<file path="config.mk">
export PLATFORM = ihp-sg13g2
export DESIGN_NAME = if_stage
export DESIGN_NICKNAME = d
export VERILOG_FILES = /design/src/rtl/if_stage.sv
export SDC_FILE = /design/constraint.sdc
export NUM_CORES = 1
export LEC_CHECK = 0
export BUFFER_PORTS_ARGS = -buffer_cell sg13g2_buf_2
export CAP_MARGIN = 10
export CORE_MARGIN = 20
export CORE_UTILIZATION = 52
export DETAILED_ROUTE_END_ITERATION = 10
export PLACE_DENSITY = 0.79
export SETUP_SLACK_MARGIN = 0.2
export SYNTH_ARGS = -nofsm -noshare
export SYNTH_HDL_FRONTEND = slang
export SYNTH_SLANG_ARGS = --single-unit
export TNS_END_PERCENT = 5
</file>
<file path="constraint.sdc">
create_clock -name CLK -period 1.4 [get_ports CLK]
set_input_delay 0.28 -clock CLK [delete_from_list [all_inputs] [get_ports CLK]]
set_output_delay 0.28 -clock CLK [all_outputs]
set_load 0.02 [all_outputs]
</file>
<file path="src/rtl/if_stage.sv">
// Minos RV32I fetch stage: credit-limited in-order fetch with a small queue.
// Define IF_PERF_CNT_EN to add the FetchCnt/FlushCnt performance counters.
module if_stage #(
    parameter logic [31:0] RESET_PC = 32'h0000_0000,
    parameter int          FQ_DEPTH = 2
) (
    input  logic        CLK,
    input  logic        rst,
    output logic        IMemReq,
    output logic [31:0] IMemAddr,
    input  logic        IMemGnt,
    input  logic        IMemRValid,
    input  logic [31:0] IMemRData,
    input  logic        DEStall,
    input  logic        DEBranchFlush,
    input  logic [31:0] BJumpRSIMM,
    output logic [31:0] IFPC,
    output logic [31:0] INS,
    output logic        IFValid
`ifdef IF_PERF_CNT_EN
    ,
    output logic [31:0] FetchCnt,
    output logic [31:0] FlushCnt
`endif
);

    localparam int IW = $clog2(FQ_DEPTH);
    localparam int PW = IW + 1;
    localparam int DW = PW + 8;
    localparam logic [31:0] NOP = 32'h0000_0013;

    typedef logic [PW-1:0] ptr_t;
    typedef logic [DW-1:0] drop_t;

    localparam ptr_t  P_ONE = ptr_t'(1);
    localparam ptr_t  P_CAP = ptr_t'(FQ_DEPTH);
    localparam drop_t D_ONE = drop_t'(1);

    // One ring holds pending PCs and queued words: head..fill is the
    // fetch queue, fill..tail the requests still out at memory.
    logic [31:0] r_pc  [FQ_DEPTH];
    logic [31:0] r_ins [FQ_DEPTH];

    logic [31:0] r_fpc;
    ptr_t        r_head;
    ptr_t        r_fill;
    ptr_t        r_tail;
    drop_t       r_drop;

    ptr_t        w_qcnt;
    ptr_t        w_outst;
    ptr_t        w_used;
    logic        w_pop;
    logic        w_credit;
    logic        w_grant;
    logic        w_drop_nz;
    logic        w_live;
    logic        w_stale_rsp;
    drop_t       w_drop_flush;
    logic [IW-1:0] w_hidx;
    logic [IW-1:0] w_fidx;
    logic [IW-1:0] w_tidx;

    assign w_qcnt  = r_fill - r_head;
    assign w_outst = r_tail - r_fill;
    assign w_used  = r_tail - r_head;
    assign w_hidx  = r_head[IW-1:0];
    assign w_fidx  = r_fill[IW-1:0];
    assign w_tidx  = r_tail[IW-1:0];

    assign IFValid = (w_qcnt != '0);
    assign w_pop   = IFValid && !DEStall;

    // A slot freed by this cycle's pop is reusable at once, giving one
    // instruction per cycle with a single-cycle memory.
    assign w_credit = (w_used - ptr_t'(w_pop)) < P_CAP;
    assign IMemReq  = !rst && w_credit && !DEBranchFlush;
    assign IMemAddr = r_fpc;
    assign w_grant  = IMemReq && IMemGnt;

    assign w_drop_nz   = (r_drop != '0);
    assign w_live      = IMemRValid && !w_drop_nz && (w_outst != '0);
    assign w_stale_rsp = IMemRValid && (w_drop_nz || (w_outst != '0));

    assign w_drop_flush = r_drop + drop_t'(w_outst) + drop_t'(w_grant)
                        - drop_t'(w_stale_rsp);

    assign IFPC = IFValid ? r_pc[w_hidx]  : r_fpc;
    assign INS  = IFValid ? r_ins[w_hidx] : NOP;

    always_ff @(posedge CLK) begin
        if (rst) begin
            r_fpc  <= RESET_PC;
            r_head <= '0;
            r_fill <= '0;
            r_tail <= '0;
            r_drop <= '0;
        end else if (DEBranchFlush) begin
            r_fpc  <= {BJumpRSIMM[31:2], 2'b00};
            r_head <= '0;
            r_fill <= '0;
            r_tail <= '0;
            r_drop <= w_drop_flush;
        end else begin
            if (w_grant) begin
                r_fpc  <= r_fpc + 32'd4;
                r_tail <= r_tail + P_ONE;
            end
            if (w_live) begin
                r_fill <= r_fill + P_ONE;
            end
            if (w_pop) begin
                r_head <= r_head + P_ONE;
            end
            if (IMemRValid && w_drop_nz) begin
                r_drop <= r_drop - D_ONE;
            end
        end
    end

    always_ff @(posedge CLK) begin
        if (w_grant) begin
            r_pc[w_tidx] <= r_fpc;
        end
        if (w_live && !DEBranchFlush) begin
            r_ins[w_fidx] <= IMemRData;
        end
    end

`ifdef IF_PERF_CNT_EN
    logic [31:0] r_fetch_cnt;
    logic [31:0] r_flush_cnt;

    always_ff @(posedge CLK) begin
        if (rst) begin
            r_fetch_cnt <= '0;
            r_flush_cnt <= '0;
        end else begin
            if (w_pop) begin
                r_fetch_cnt <= r_fetch_cnt + 32'd1;
            end
            if (DEBranchFlush) begin
                r_flush_cnt <= r_flush_cnt + 32'd1;
            end
        end
    end

    assign FetchCnt = r_fetch_cnt;
    assign FlushCnt = r_flush_cnt;
`endif

endmodule

</file>
**Word-level counts from Yosys, hierarchy flattened**

Memory sizes are Yosys's and may differ from the RTL's. A register that Yosys moved wholly into a read port is not among the register bits.
Index checks and enable logic that the tools add are counted.

- Add/subtract/negate cells: 12
- Order comparisons: 1
- Multiplexer cells: 14
- Reductions and logical operators: 20

Operator list:

| operator | number |
|---|---|
| $mux W32 | 4 |
| $add A32 B3 Y32 const B | 1 |
| $mux W10 | 2 |
| $add A10 B1 Y10 | 1 |
| $add A10 B2 Y10 | 1 |
| $reduce_bool A10 Y1 | 1 |
| $sub A10 B1 Y10 | 1 |
| $sub A10 B1 Y10 const B | 1 |
| $logic_and A1 B1 Y1 | 9 |
| $mux W1 | 8 |
| $reduce_bool A2 Y1 | 4 |
| $add A2 B1 Y2 const B | 3 |
| $sub A2 B2 Y2 | 3 |
| $logic_not A1 Y1 | 4 |
| $lt A2 B2 Y1 const B | 1 |
| $reduce_or A2 Y1 | 1 |
| $sub A2 B1 Y2 | 1 |
| $logic_or A1 B1 Y1 | 1 |

- Register bits after elaboration: 48
- Bits in writable memories: 128
- Input bits: 70
- Output and inout port bits: 98
- Logic and storage cells: 55
- Memories: 2

Memories:

| name | words | width | read ports | clocked after memory_dff | wr ports | line | text |
|---|---|---|---|---|---|---|---|
| r_ins | 2 | 32 | 1 | 1 | 1 | 42 | `logic [31:0] r_ins [FQ_DEPTH];` |
| r_pc | 2 | 32 | 1 | 1 | 1 | 41 | `logic [31:0] r_pc [FQ_DEPTH];` |

**Logic depth before layout (Yosys ltp)**

Gate-level depths: netlist of the first run.

- Depth in word-level cells: 11
- Mapped depth: 11

**Worst setup path after synthesis of the first run**

OpenSTA, ideal clock, no wires.

- Path kind: flip-flop to flip-flop
- Start: reg r_fpc[4] (netlist: IMemAddr[4])
- End: reg r_fpc[31] (netlist: IMemAddr[31])
- Data arrival time: 1511 ps
- Required time: 1274 ps
- Slack: -237 ps
- Cell stages (with the launch flop): 11
- Period minus slack after synthesis: 1637 ps
- Cell sequence: dfrbpq_1 > buf_8 > and3_1 > buf_2 > nand4_1 > nor4_1 > nand4_1 > or2_1 > nor2_1 > mux2_1 > a21oi_1

- Longest elaborated chain between the ends: 3

Ends and longest elaborated chain:

| item | line | text |
|---|---|---|
| start, declared | 44 | `logic [31:0] r_fpc;` |
| start signal, assigned | 99 | `r_fpc <= {BJumpRSIMM[31:2], 2'b00};` |
| start signal, assigned | 106 | `r_fpc <= r_fpc + 32'd4;` |
| $add A32 B3 Y32 | 106 |  |
| $mux W32 | 105 | `if (w_grant) begin` |
| $mux W32 | 98 | `end else if (DEBranchFlush) begin` |

Every way passes these cells. The select of a mux whose other input is x is not followed.
A chain may end at the register's enable or synchronous reset.

**Final worst setup path of the first run**

- Start: reg r_head[1]
- End: reg r_drop[6]

- Longest elaborated chain between the ends: 11
- Elaborated cells between the ends (all ways): 12
- Classes of those cells: add/sub: 5; order compare: 1; mux: 1; reduce/logical: 5

Ends and longest elaborated chain:

| item | line | text |
|---|---|---|
| start, declared | 45 | `ptr_t r_head;` |
| start signal, assigned | 113 | `r_head <= r_head + P_ONE;` |
| $sub A2 B2 Y2 | 64 | `assign w_qcnt = r_fill - r_head;` |
| $reduce_bool A2 Y1 | 71 | `assign IFValid = (w_qcnt != '0);` |
| $logic_and A1 B1 Y1 | 72 | `assign w_pop = IFValid && !DEStall;` |
| $sub A2 B1 Y2 * | 76 | `assign w_credit = (w_used - ptr_t'(w_pop)) < P_CAP;` |
| $lt A2 B2 Y1 * | 76 |  |
| $logic_and A1 B1 Y1 * (2 in series) | 77 | `assign IMemReq = !rst && w_credit && !DEBranchFlush;` |
| $logic_and A1 B1 Y1 * | 79 | `assign w_grant = IMemReq && IMemGnt;` |
| $add A10 B1 Y10 * | 85 | `assign w_drop_flush = r_drop + drop_t'(w_outst) + drop_t'(w_grant)` |
| $sub A10 B1 Y10 * | 86 | `- drop_t'(w_stale_rsp);` |
| $mux W10 * | 98 |  |
| end signal, assigned | 103 | `r_drop <= w_drop_flush;` |
| end signal, assigned | 116 | `r_drop <= r_drop - D_ONE;` |
| end, declared | 48 | `drop_t r_drop;` |

Every way passes the cells marked *; elsewhere a longest branch is shown, timed or not.

==> impl_results.md, run 1 <==
- Site row count: between 40 and 50
- Max-cap violations: 0
- Well-tap cell count: 0
- Setup TNS: -26.55 ns
- Cell taking the most area after synthesis: dfrbpq_1
- Vias in the first global route: roughly 8600
- P&R area growth vs syn: 36.8%
- Die width: between 200 and 250 um
- Max Clock Skew: between 0.007 and 0.008 ns
- CTS tree: built
- Avg Vias per Cell: 5.47
- Gp weighted congestion: between 0.5 and 0.6
- Core Box Area: between 0.03 and 0.04 sq mm
- # H-tree levels: 5
- Worst Setup Start Kind: flip-flop
- Leading cell types by count after synthesis: dfrbpq_1, mux2_1, nand2_1
- PortBufs: about 160
- Longest Clk Path Bufs: 3
- CP arrival: roughly 1.9 ns
- R2r endpoint: r_drop[6]$_SDFFE_PP0P_
- Total grt overflow: 0
- DR iter-0 viols: approximately 370
- Failing checks: fanout limit, setup timing
- Share of cells above drive strength 1: 0.231
- Crit path required time: 1.64 ns
- Yosys warns: 1
- Fin crit period: ~1.7 ns
- Setup crit end kind: flip-flop
- Unrepaired setup endpoints after global routing: yes
- CTS Buf Count: between 40 and 50
- Worst-margin pin slew: 0.264 ns
- Diode count: 0
- Netlist cell types: 38
- Largest net degree at the start of global routing: 17
- Metal2 wire length: 20700 um
- Max-Slew Margin vs Limit: 0.895
- Fmax: 0.600 GHz
- Seq cells post-synth: 171
- DR pass1 iterations: 5
- Worst hold stages: 3
- Root Buffer Master: buf_8
- Max-fanout violation count: 1
- First-pass GRT wire length: ~58000 um
- # nets final: 1574
- Core Util, Final: 0.725
- Outcome: finished with violations
- Metal3 Wirelength: about 15000 um
- Fin crit share: 1.19
- Syn_area_per_cell: about 17 sq um
- Clock transition at path regs: 0.03 ns
- Final hold slack: a little under 0.09 ns
- Most common cell in the netlist: dfrbpq_1
- Top post-synthesis cells by area: dfrbpq_1, mux2_1, a21oi_1
- Crit-path max FO: 5
- Detailed Route WL: between 30000 and 40000 um
- Cell count after synthesis: about 980
- R2R setup slack: -0.27 ns
- RR Startpoint: r_head[1]$_SDFFE_PP0P_
- Yosys top cell area share: 0.494
- # setup viols final: between 200 and 250
- Total track usage: 0.102
- Power density cells: around 630 mW/mm^2
- Routed vias: between 8000 and 9000
- Critical path class: flip-flop to flip-flop
- ANT nets after route: 0
- Path depth of the worst reg2reg path: 11
- Min-delay worst type: input port to flip-flop
- Initial core utilization: 0.530
- Total power draw: 14.6 mW
- Final Hold Fails: 0
- Clock Latency Late Sink: roughly 0.37 ns
- Hold path start: BJumpRSIMM[18]
- Area of the mapped netlist: 0.0170 sq mm
- Metal4 routed WL: 1540 um
- Routed len/inst: 24.7 um
- Leak Pwr: 726 nW
- Clock sinks: approximately 170
- Die area: roughly 0.049 sq mm
- Final WS setup: -0.266 ns
- VDD IR max: around 11 mV
- Drc violations: 0
- Post-DP HPWL: between 20000 and 30000 um
- WHS Endpoint: IMemAddr[18]$_SDFFE_PP0P_
- Most used DFF post-synth: dfrbpq_1
- Slew Viols, Final: 0
- IO Count: between 150 and 200
- Initial antenna violation count: 0
- Overall die height: between 200 and 250 um
- Post-synthesis sequential area ratio: 0.494
-- layout by cell type, fill, tap and decap left out, types with 28 or more instances in the layout --
cell / n
inv_1: 28
nor2_1: 69
nor2b_1: 56
buf_8: 66
o21ai_1: 67
buf_2: 202
mux2_1: 125
a21oi_1: 87
dfrbpq_1: 159
nand2_1: 93
tiehi: 171
buf_1: 140
-- metal layers --
metal | up-vias | part of all wire | GRT usage
Metal5 | - | 0.00037 | 0
Metal4 | 2 | 0.041 | 0.00457
Metal2 | 3686 | 0.55 | 0.266
Metal3 | 209 | 0.41 | 0.151
Metal1 | 4379 | - | -
-- logic make-up after synthesis --
logic type             count (synthesis)  share of synthesized area
other                                  2                   0.000856
AND/OR/NAND/NOR                      350                      0.178
buffers and inverters                114                     0.0596
multiplexers                         125                      0.134
flip-flops                           171                      0.494
AO/OA/AOI/OAI                        190                      0.108
XOR/XNOR                              29                     0.0248
-- registers in the layout (all words and copies together) (netlist names), named ones only --
signal and cells:
IMemAddr 30, r_head 2, r_pc 60, r_drop 10, r_tail 2, r_ins 64, r_fill 2
-- area by class of cell --
cell class / count / area (sq um)
fillers: 1423 / 8790
flip-flops and latches: 171 / 8400
multi-input cells: 694 / 7650
repair buffers: 395 / 4200
clock buffers: 50 / 1510
tie cells: 175 / 1270
inverters: 18 / 99.8
clock inverters: 11 / 59.9
-- metrics by stage --
| step | instance area (sq um) | setup slack (ns) | cells |
|---|---|---|---|
| after floorplan | 18300 | -0.0885 | 1154 |
| after global placement | 21000 | -0.169 | 1441 |
| after detailed placement | 21000 | -0.227 | 1441 |
| after CTS | 22900 | -0.261 | 1506 |
| after global routing | 23200 | -0.366 | 1514 |
| final | 23200 | -0.266 | 1514 |
-- power by group --
part           switching (mW)  internal, mW  total [mW]
Clock                    1.62          3.42        5.04
Combinational            1.05         0.973        2.03
Sequential              0.179          7.34        7.52
-- worst max path at each step --
| stage | cells past startpoint | endpoint | slack, ns | from |
|---|---|---|---|---|
| after global routing | 11 | r_drop[6]$_SDFFE_PP0P_ | -0.37 | r_head[1]$_SDFFE_PP0P_ |
| final | 11 | r_drop[6]$_SDFFE_PP0P_ | -0.27 | r_head[1]$_SDFFE_PP0P_ |
| after CTS | 8 | IFPC[31] | -0.26 | r_fill[0]$_SDFFE_PP0P_ |
| after floorplan | 11 | r_drop[5]$_SDFFE_PP0P_ | -0.09 | r_fill[0]$_SDFFE_PP0P_ |
| after global placement | 11 | r_drop[6]$_SDFFE_PP0P_ | -0.17 | rst |
| after detailed placement | 11 | r_drop[6]$_SDFFE_PP0P_ | -0.23 | rst |
-- what timing repair did --
action / CTS / global route
hold buffers: 0 / 0
setup endpoints to repair: 236 / 243
gates resized for setup: 48 / 32
pin swaps: 22 / 22
setup buffers: 4 / 8
-- critical path, stage by stage (launching register included) --
cell and delay, ns:
dfrbpq_2 0.19, buf_2 0.09, buf_1 0.08, xnor2_1 0.12, nand3_1 0.16, a21o_1 0.17
a21oi_1 0.11, or2_1 0.11, a22oi_1 0.15, buf_1 0.12, a221oi_1 0.15, nand3_1 0.10
Power figures use the tool's default switching activity.
==> run 2: changes to the inputs <==
ABC_AREA = 1   (was not set)
CORE_UTILIZATION = 51   (was 52)
PLACE_DENSITY = 0.78   (was 0.79)
==> impl_results.md, run 2 <==
- Slew Viols, Final: 0 (unchanged)
- Netlist cell types: 27 (-29%)
- Post-synthesis sequential area ratio: 0.515 (+0.0214)
- Longest Clk Path Bufs: 3 (unchanged)
- Die area: 0.0478 sq mm (-1.9%)
- IO Count: 168 (unchanged)
- Most frequent cells in the layout: buf_2, tiehi, dfrbpq_1
- Metal4 routed WL: 2400 um (+56%)
- P&R area growth vs syn: 46.6%
- Clock sinks: 171 (unchanged)
- Site row count: 46 (-2.1%)
- Avg Vias per Cell: 5.53 (+1.1%)
- Psw: 3.01 mW (+5.7%)
- DR iter-0 viols: 545 (+46%)
- Unrepaired setup endpoints after global routing: yes
- First-pass GRT wire length: 60300 um (+4.3%)
- Fin crit period: 2.37 ns (+0.707 ns)
- Int Pwr: 11.6 mW (-1.1%)
- R2r endpoint: IMemAddr[13]$_SDFFE_PP0P_
- Cell count after synthesis: 1107 (+13%)
- # setup viols final: 228 (+4.1%)
- Worst Setup Start Kind: flip-flop
- Most used DFF post-synth: dfrbpq_1
- # H-tree levels: 5 (unchanged)
- Placed cells: 1605 (+11%)
- Total grt overflow: 0 (unchanged)
- Max-fanout violation count: 1 (unchanged)
- Total power draw: 14.6 mW (+0.25%)
- Cell taking the most area after synthesis: dfrbpq_1
- Yosys warns: 1 (unchanged)
- CTS tree: built
- Final Hold Fails: 0 (unchanged)
- Metal2 wire length: 21800 um (+5.1%)
- Final WS setup: -0.973 ns (-0.707 ns)
- # nets final: 1760 (+12%)
- ANT nets after route: 0 (unchanged)
- Post-DP HPWL: 28600 um (+1.2%)
- Total track usage: 0.106 (+0.00454)
- Max-cap violations: 0 (unchanged)
- Commonest non-fill, non-tap cell in the layout: buf_2
- Max Clock Skew: 0.0187 ns (+0.0111 ns)
- Fin crit share: 1.69 (+0.505)
- Gp weighted congestion: 0.564 (+7.9%)
- Top reg by flops: r_ins
- Setup crit end kind: flip-flop
- Share of cells above drive strength 1: 0.258 (+0.0266)
- Well-tap cell count: 0 (unchanged)
- CP arrival: 2.62 ns (+0.71 ns)
- Routed vias: 9387 (+13%)
- Drc violations: 0 (unchanged)
- Crit-path max FO: 2 (-3)
- PortBufs: 161 (unchanged)
- Crit path required time: 1.65 ns (about the same)
- Die width: 219 um (-0.93%)
- Metal3 Wirelength: 16200 um (+6.8%)
- Overall die height: 219 um (-0.93%)
- DR pass1 iterations: 4 (-1)
- RR Startpoint: IMemAddr[3]$_SDFFE_PP0P_
- Routed len/inst: 23.8 um (-3.9%)
- Seq cells post-synth: 171 (unchanged)
- CP endpoint: IMemAddr[13]$_SDFFE_PP0P_
- Initial core utilization: 0.525 (-0.00531)
- CTS Buf Count: 49 (unchanged)
- Root Buffer Master: buf_8
- Critical path origin: IMemAddr[3]$_SDFFE_PP0P_
- Leading cell types by count after synthesis: dfrbpq_1, o21ai_1, nand2_1
- Most common cell in the netlist: dfrbpq_1
- Leak Pwr: 663 nW (-8.7%)
- Path depth of the worst reg2reg path: 26 (+15)
- Top post-synthesis cells by area: dfrbpq_1, o21ai_1, a21oi_1
- VDD IR max: 22.1 mV (+97%)
- Fill cells: 1237 (-13%)
- Yosys top cell area share: 0.515 (+0.0214)
- Failing checks: fanout limit, setup timing
- Fmax: 0.421 GHz (-30%)
- Comb pwr share: 0.144 (+0.005)
- Critical path class: flip-flop to flip-flop
- Clock power frac: 0.346 (about the same)
- Outcome: finished with violations
- Diode count: 0 (unchanged)
- Clock transition at path regs: 0.03 ns (about the same)
- R2R setup slack: -0.97 ns (-0.71 ns)
- # hold bufs at CTS: 0 (unchanged)
- Detailed Route WL: 40400 um (+7.8%)
- Clock Latency Late Sink: 0.38 ns (about the same)
- Vias in the first global route: 9223 (+7.1%)
- Power density cells: 614 mW/mm^2 (-2.4%)
- Initial antenna violation count: 0 (unchanged)
- Worst-margin pin slew: 0.311 ns (+0.0474 ns)
- Largest net degree at the start of global routing: 17 (unchanged)
- Layout Cells excl Fill: 1699 (+12%)
- Syn_area_per_cell: 14.7 sq um (-15%)
- Area of the mapped netlist: 0.0163 sq mm (-4.1%)
- Sequential power share: 0.510 (-0.006)
- Min-delay worst type: input port to flip-flop
- Max FFs per register: 64 (unchanged)
- Switching part of the total: 0.206 (+0.0105)
- Max-Slew Margin vs Limit: 0.876 (-0.0189)
- Core Box Area: 0.0310 sq mm (-3.2%)
[run 2: layer usage]
layer	up-vias	part of all wire	track usage
Metal1	4775	-	-
Metal5	-	0	0
Metal3	396	0.40	0.158
Metal2	4216	0.54	0.277
Metal4	0	0.059	0.00479
[run 2: layout make-up]
| cell class | instances | area [sq um] | area share |
|---|---|---|---|
| multi-input combinational | 762 | 7060 | 0.296 |
| sequential | 171 | 8400 | 0.352 |
| inverter | 94 | 555 | 0.0233 |
| timing repair buffer | 437 | 4980 | 0.209 |
| clock inverter | 11 | 59.9 | 0.00251 |
| tie | 175 | 1270 | 0.0533 |
| clock buffer | 49 | 1500 | 0.0631 |
[run 2: how the worst min path moves through the flow]
stage / start / endpoint / depth (start not counted) / slack [ns]
3_5_place_dp: r_ins[0][20]$_DFFE_PP_ / r_ins[0][20]$_DFFE_PP_ / 2 / 0.28
6_report: IMemRData[23] / r_ins[1][23]$_DFFE_PP_ / 3 / 0.09
4_1_cts: BJumpRSIMM[13] / IMemAddr[13]$_SDFFE_PP0P_ / 3 / 0.07
5_1_grt: IMemRData[23] / r_ins[1][23]$_DFFE_PP_ / 3 / 0.05
2_1_floorplan: r_ins[0][0]$_DFFE_PP_ / r_ins[0][0]$_DFFE_PP_ / 2 / 0.27
3_3_place_gp: r_ins[0][9]$_DFFE_PP_ / r_ins[0][9]$_DFFE_PP_ / 2 / 0.27
[run 2: power groups by stage]
stage               Combinational [mW]  Sequential, mW  Clock [mW]
floorplan                         1.30            7.50           0
global placement                  1.89            7.49           0
detailed placement                1.94            7.50           0
CTS                               2.01            7.45        5.08
global route                      2.30            7.49        5.34
finish                            2.10            7.46        5.06
[run 2: repair_timing]
action	CTS	global route
pin swaps	5	15
endpoints found under the setup margin	232	234
gates resized for setup	123	88
setup buffers	31	3
[run 2: cells by family after synthesis]
family	count (synthesis)	synth area share
AO/OA/AOI/OAI	315	0.181
XOR/XNOR	33	0.0295
buffers and inverters	172	0.0682
flip-flops	171	0.515
other	2	0.000893
AND/OR/NAND/NOR	414	0.205
[run 2: stage by stage]
| stage | util | hold WS [ns] | cell area (sq um) | setup slack, ns | setup TNS [ns] |
|---|---|---|---|---|---|
| finish | 0.769 | 0.0921 | 23800 | -0.973 | -40.97 |
| global route | 0.769 | 0.0515 | 23800 | -1.10 | -71.37 |
| CTS | 0.752 | 0.0675 | 23300 | -0.756 | -38.93 |
| detailed placement | 0.671 | 0.278 | 20800 | -0.764 | -42.52 |
| global placement | 0.671 | 0.274 | 20800 | -0.652 | -36.57 |
| floorplan | - | 0.266 | 17600 | -0.868 | -26.46 |
[run 2: worst max-delay path: stages (launching register included)]
cell and delay (ns):
dfrbpq_2 0.19, nand2_2 0.07, nor3_2 0.09, nand4_1 0.16, nor3_2 0.11, nand4_1 0.12
buf_2 0.12, buf_1 0.07, buf_1 0.06, buf_1 0.06, buf_1 0.06, buf_1 0.06
buf_1 0.06, buf_1 0.06, buf_1 0.06, buf_1 0.06, buf_1 0.06, buf_1 0.07
buf_1 0.07, buf_1 0.06, buf_1 0.06, buf_1 0.06, buf_2 0.07, nand2b_1 0.12
buf_1 0.09, nand3_1 0.07, o21ai_1 0.08
==> run 3: changes to the inputs <==
CELL_PAD_IN_SITES_DETAIL_PLACEMENT = 2   (was not set)
CELL_PAD_IN_SITES_GLOBAL_PLACEMENT = 2   (was not set)
CORE_UTILIZATION = 33   (was 51)
PLACE_DENSITY = not set   (was 0.78)
PLACE_DENSITY_LB_ADDON = 0.1   (was not set)
==> impl_results.md, run 3 (synthesized netlist as in run 2, its figures left out) <==
- Routed vias: 8759 (-6.7%)
- Final WS setup: -0.844 ns (+0.128 ns)
- Total power draw: 14.8 mW (+1.1%)
- Clock transition at path regs: 0.03 ns (about the same)
- Routed len/inst: 26.0 um (+9.4%)
- Failing checks: fanout limit, setup timing
- Final Hold Fails: 0 (unchanged)
- Unrepaired setup endpoints after global routing: yes
- CP arrival: 2.49 ns (-0.13 ns)
- Max FFs per register: 64 (unchanged)
- Well-tap cell count: 0 (unchanged)
- Core Box Area: 0.0486 sq mm (+57%)
- Commonest non-fill, non-tap cell in the layout: buf_2
- Root Buffer Master: buf_8
- Share of cells above drive strength 1: 0.258 (about the same)
- Slew Viols, Final: 0 (unchanged)
- Detailed Route WL: 44000 um (+8.9%)
- ANT nets after route: 0 (unchanged)
- Diode count: 0 (unchanged)
- Die width: 262 um (+20%)
- Min-delay worst type: input port to flip-flop
- Clock sinks: 171 (unchanged)
- Max-fanout violation count: 1 (unchanged)
- Site row count: 58 (+26%)
- Gp weighted congestion: 0.531 (-5.8%)
- Worst Setup Start Kind: flip-flop
- Crit path required time: 1.65 ns (about the same)
- Overall die height: 262 um (+20%)
- Power density cells: 618 mW/mm^2 (+0.78%)
- Initial core utilization: 0.334 (-0.191)
- Fmax: 0.446 GHz (+5.7%)
- Max Clock Skew: 0.0109 ns (-0.00773 ns)
- Worst hold stages: 3 (unchanged)
- DR pass1 iterations: 4 (unchanged)
- Most frequent cells in the layout: buf_2, tiehi, buf_1
- CTS tree: built
- Largest net degree at the start of global routing: 17 (unchanged)
- CTS Buf Count: 49 (unchanged)
- Worst-margin pin slew: 0.229 ns (-0.0822 ns)
- VDD IR max: 16.4 mV (-25%)
- Initial antenna violation count: 0 (unchanged)
- Post-DP HPWL: 33200 um (+16%)
- Drc violations: 0 (unchanged)
- IO Count: 168 (unchanged)
- # H-tree levels: 5 (unchanged)
- Layout Cells excl Fill: 1692 (-0.41%)
- PortBufs: 161 (unchanged)
- Leak Pwr: 1670 nW (+150%)
- Max-cap violations: 0 (unchanged)
- Avg Vias per Cell: 5.18 (-6.3%)
- # nets final: 1753 (-0.40%)
- Fill cells: 3204 (+160%)
- Vias in the first global route: 9893 (+7.3%)
- Critical path class: flip-flop to flip-flop
- Die area: 0.0686 sq mm (+44%)
- Longest Clk Path Bufs: 3 (unchanged)
- First-pass GRT wire length: 68100 um (+13%)
- Fin crit period: 2.24 ns (-0.128 ns)
- Clock Latency Late Sink: 0.38 ns (about the same)
- Fin crit share: 1.60 (-0.0917)
- Total track usage: 0.0840 (-0.0224)
- P&R area growth vs syn: 47.1%
- Outcome: finished with violations
- Total grt overflow: 0 (unchanged)
- Path depth of the worst reg2reg path: 19 (-27%)
- # hold bufs at CTS: 0 (unchanged)
- Top reg by flops: r_ins
- Max-Slew Margin vs Limit: 0.909 (+0.0328)
- Setup crit end kind: flip-flop
- Crit-path max FO: 3 (+1)
- DR iter-0 viols: 250 (-54%)
- # setup viols final: 230 (+0.88%)
- Placed cells: 1602 (-0.19%)
[run 3: cell count changes in the layout (fill, tap and decap cells not counted), moves of 4 or more]
cell,previous run,this run
a21oi_1,121,107
a21oi_2,10,24
buf_1,158,166
buf_16,22,26
buf_2,180,172
buf_4,29,19
nand2_1,131,126
nand2_2,21,26
[run 3: power by group]
| part | internal (mW) | switching, mW |
|---|---|---|
| clock | 3.41 | 1.68 |
| sequential | 7.28 | 0.171 |
| combinational | 0.989 | 1.24 |
[run 3: worst max-delay path: stages (launching register included)]
cell and delay (ns):
dfrbpq_2 0.19, nand2_2 0.06, nor3_2 0.08, nand4_1 0.16
nor3_2 0.13, nand4_1 0.12, buf_2 0.11, nor3_2 0.09
nand4_1 0.12, buf_2 0.11, nor3_2 0.10, nand3_1 0.10
buf_4 0.10, nor3_2 0.09, nand3_1 0.14, nor3_2 0.14
buf_1 0.10, nand3_1 0.07, nand3_1 0.07, a21oi_2 0.05
[run 3: what timing repair did]
item	CTS	global route
endpoints found under the hold margin	0	0
setup buffers	17	13
gates resized for setup	148	70
pin swaps	9	14
setup endpoints to repair	232	237
[run 3: worst paths after layout]
kind                                  from                        end  slack [ns]
hold / removal              BJumpRSIMM[13]  IMemAddr[13]$_SDFFE_PP0P_        0.09
setup / recovery  IMemAddr[3]$_SDFFE_PP0P_  IMemAddr[31]$_SDFFE_PP0P_       -0.84
hold reg to reg     r_ins[0][13]$_DFFE_PP_     r_ins[0][13]$_DFFE_PP_        0.28
setup reg to reg  IMemAddr[3]$_SDFFE_PP0P_  IMemAddr[31]$_SDFFE_PP0P_       -0.84
[run 3: layer usage]
metal / routed length [um] / global-route usage
Metal5: 0 / 0
Metal3: 18700 / 0.131
Metal4: 541 / 0.00151
Metal2: 24800 / 0.212
[run 3: area by class of cell]
| cell class | count | area, sq um | area share |
|---|---|---|---|
| inverter | 94 | 548 | 0.0229 |
| tie | 175 | 1270 | 0.0531 |
| clock buffer | 49 | 1500 | 0.0629 |
| clock inverter | 11 | 59.9 | 0.00250 |
| multi-input combinational | 762 | 7150 | 0.299 |
| sequential | 171 | 8390 | 0.351 |
| timing repair buffer | 430 | 4980 | 0.208 |
[run 3: stage by stage]
stage	setup TNS [ns]	util	area (sq um)	hold WS [ns]	worst slack (ns)
after CTS	-48.98	0.481	23400	0.0629	-0.850
after global routing	-82.26	0.492	23900	0.0695	-1.08
after detailed placement	-56.58	0.426	20700	0.282	-0.883
final	-49.18	0.492	23900	0.0938	-0.844
after floorplan	-26.46	-	17600	0.266	-0.868
after global placement	-47.79	0.426	20700	0.276	-0.828
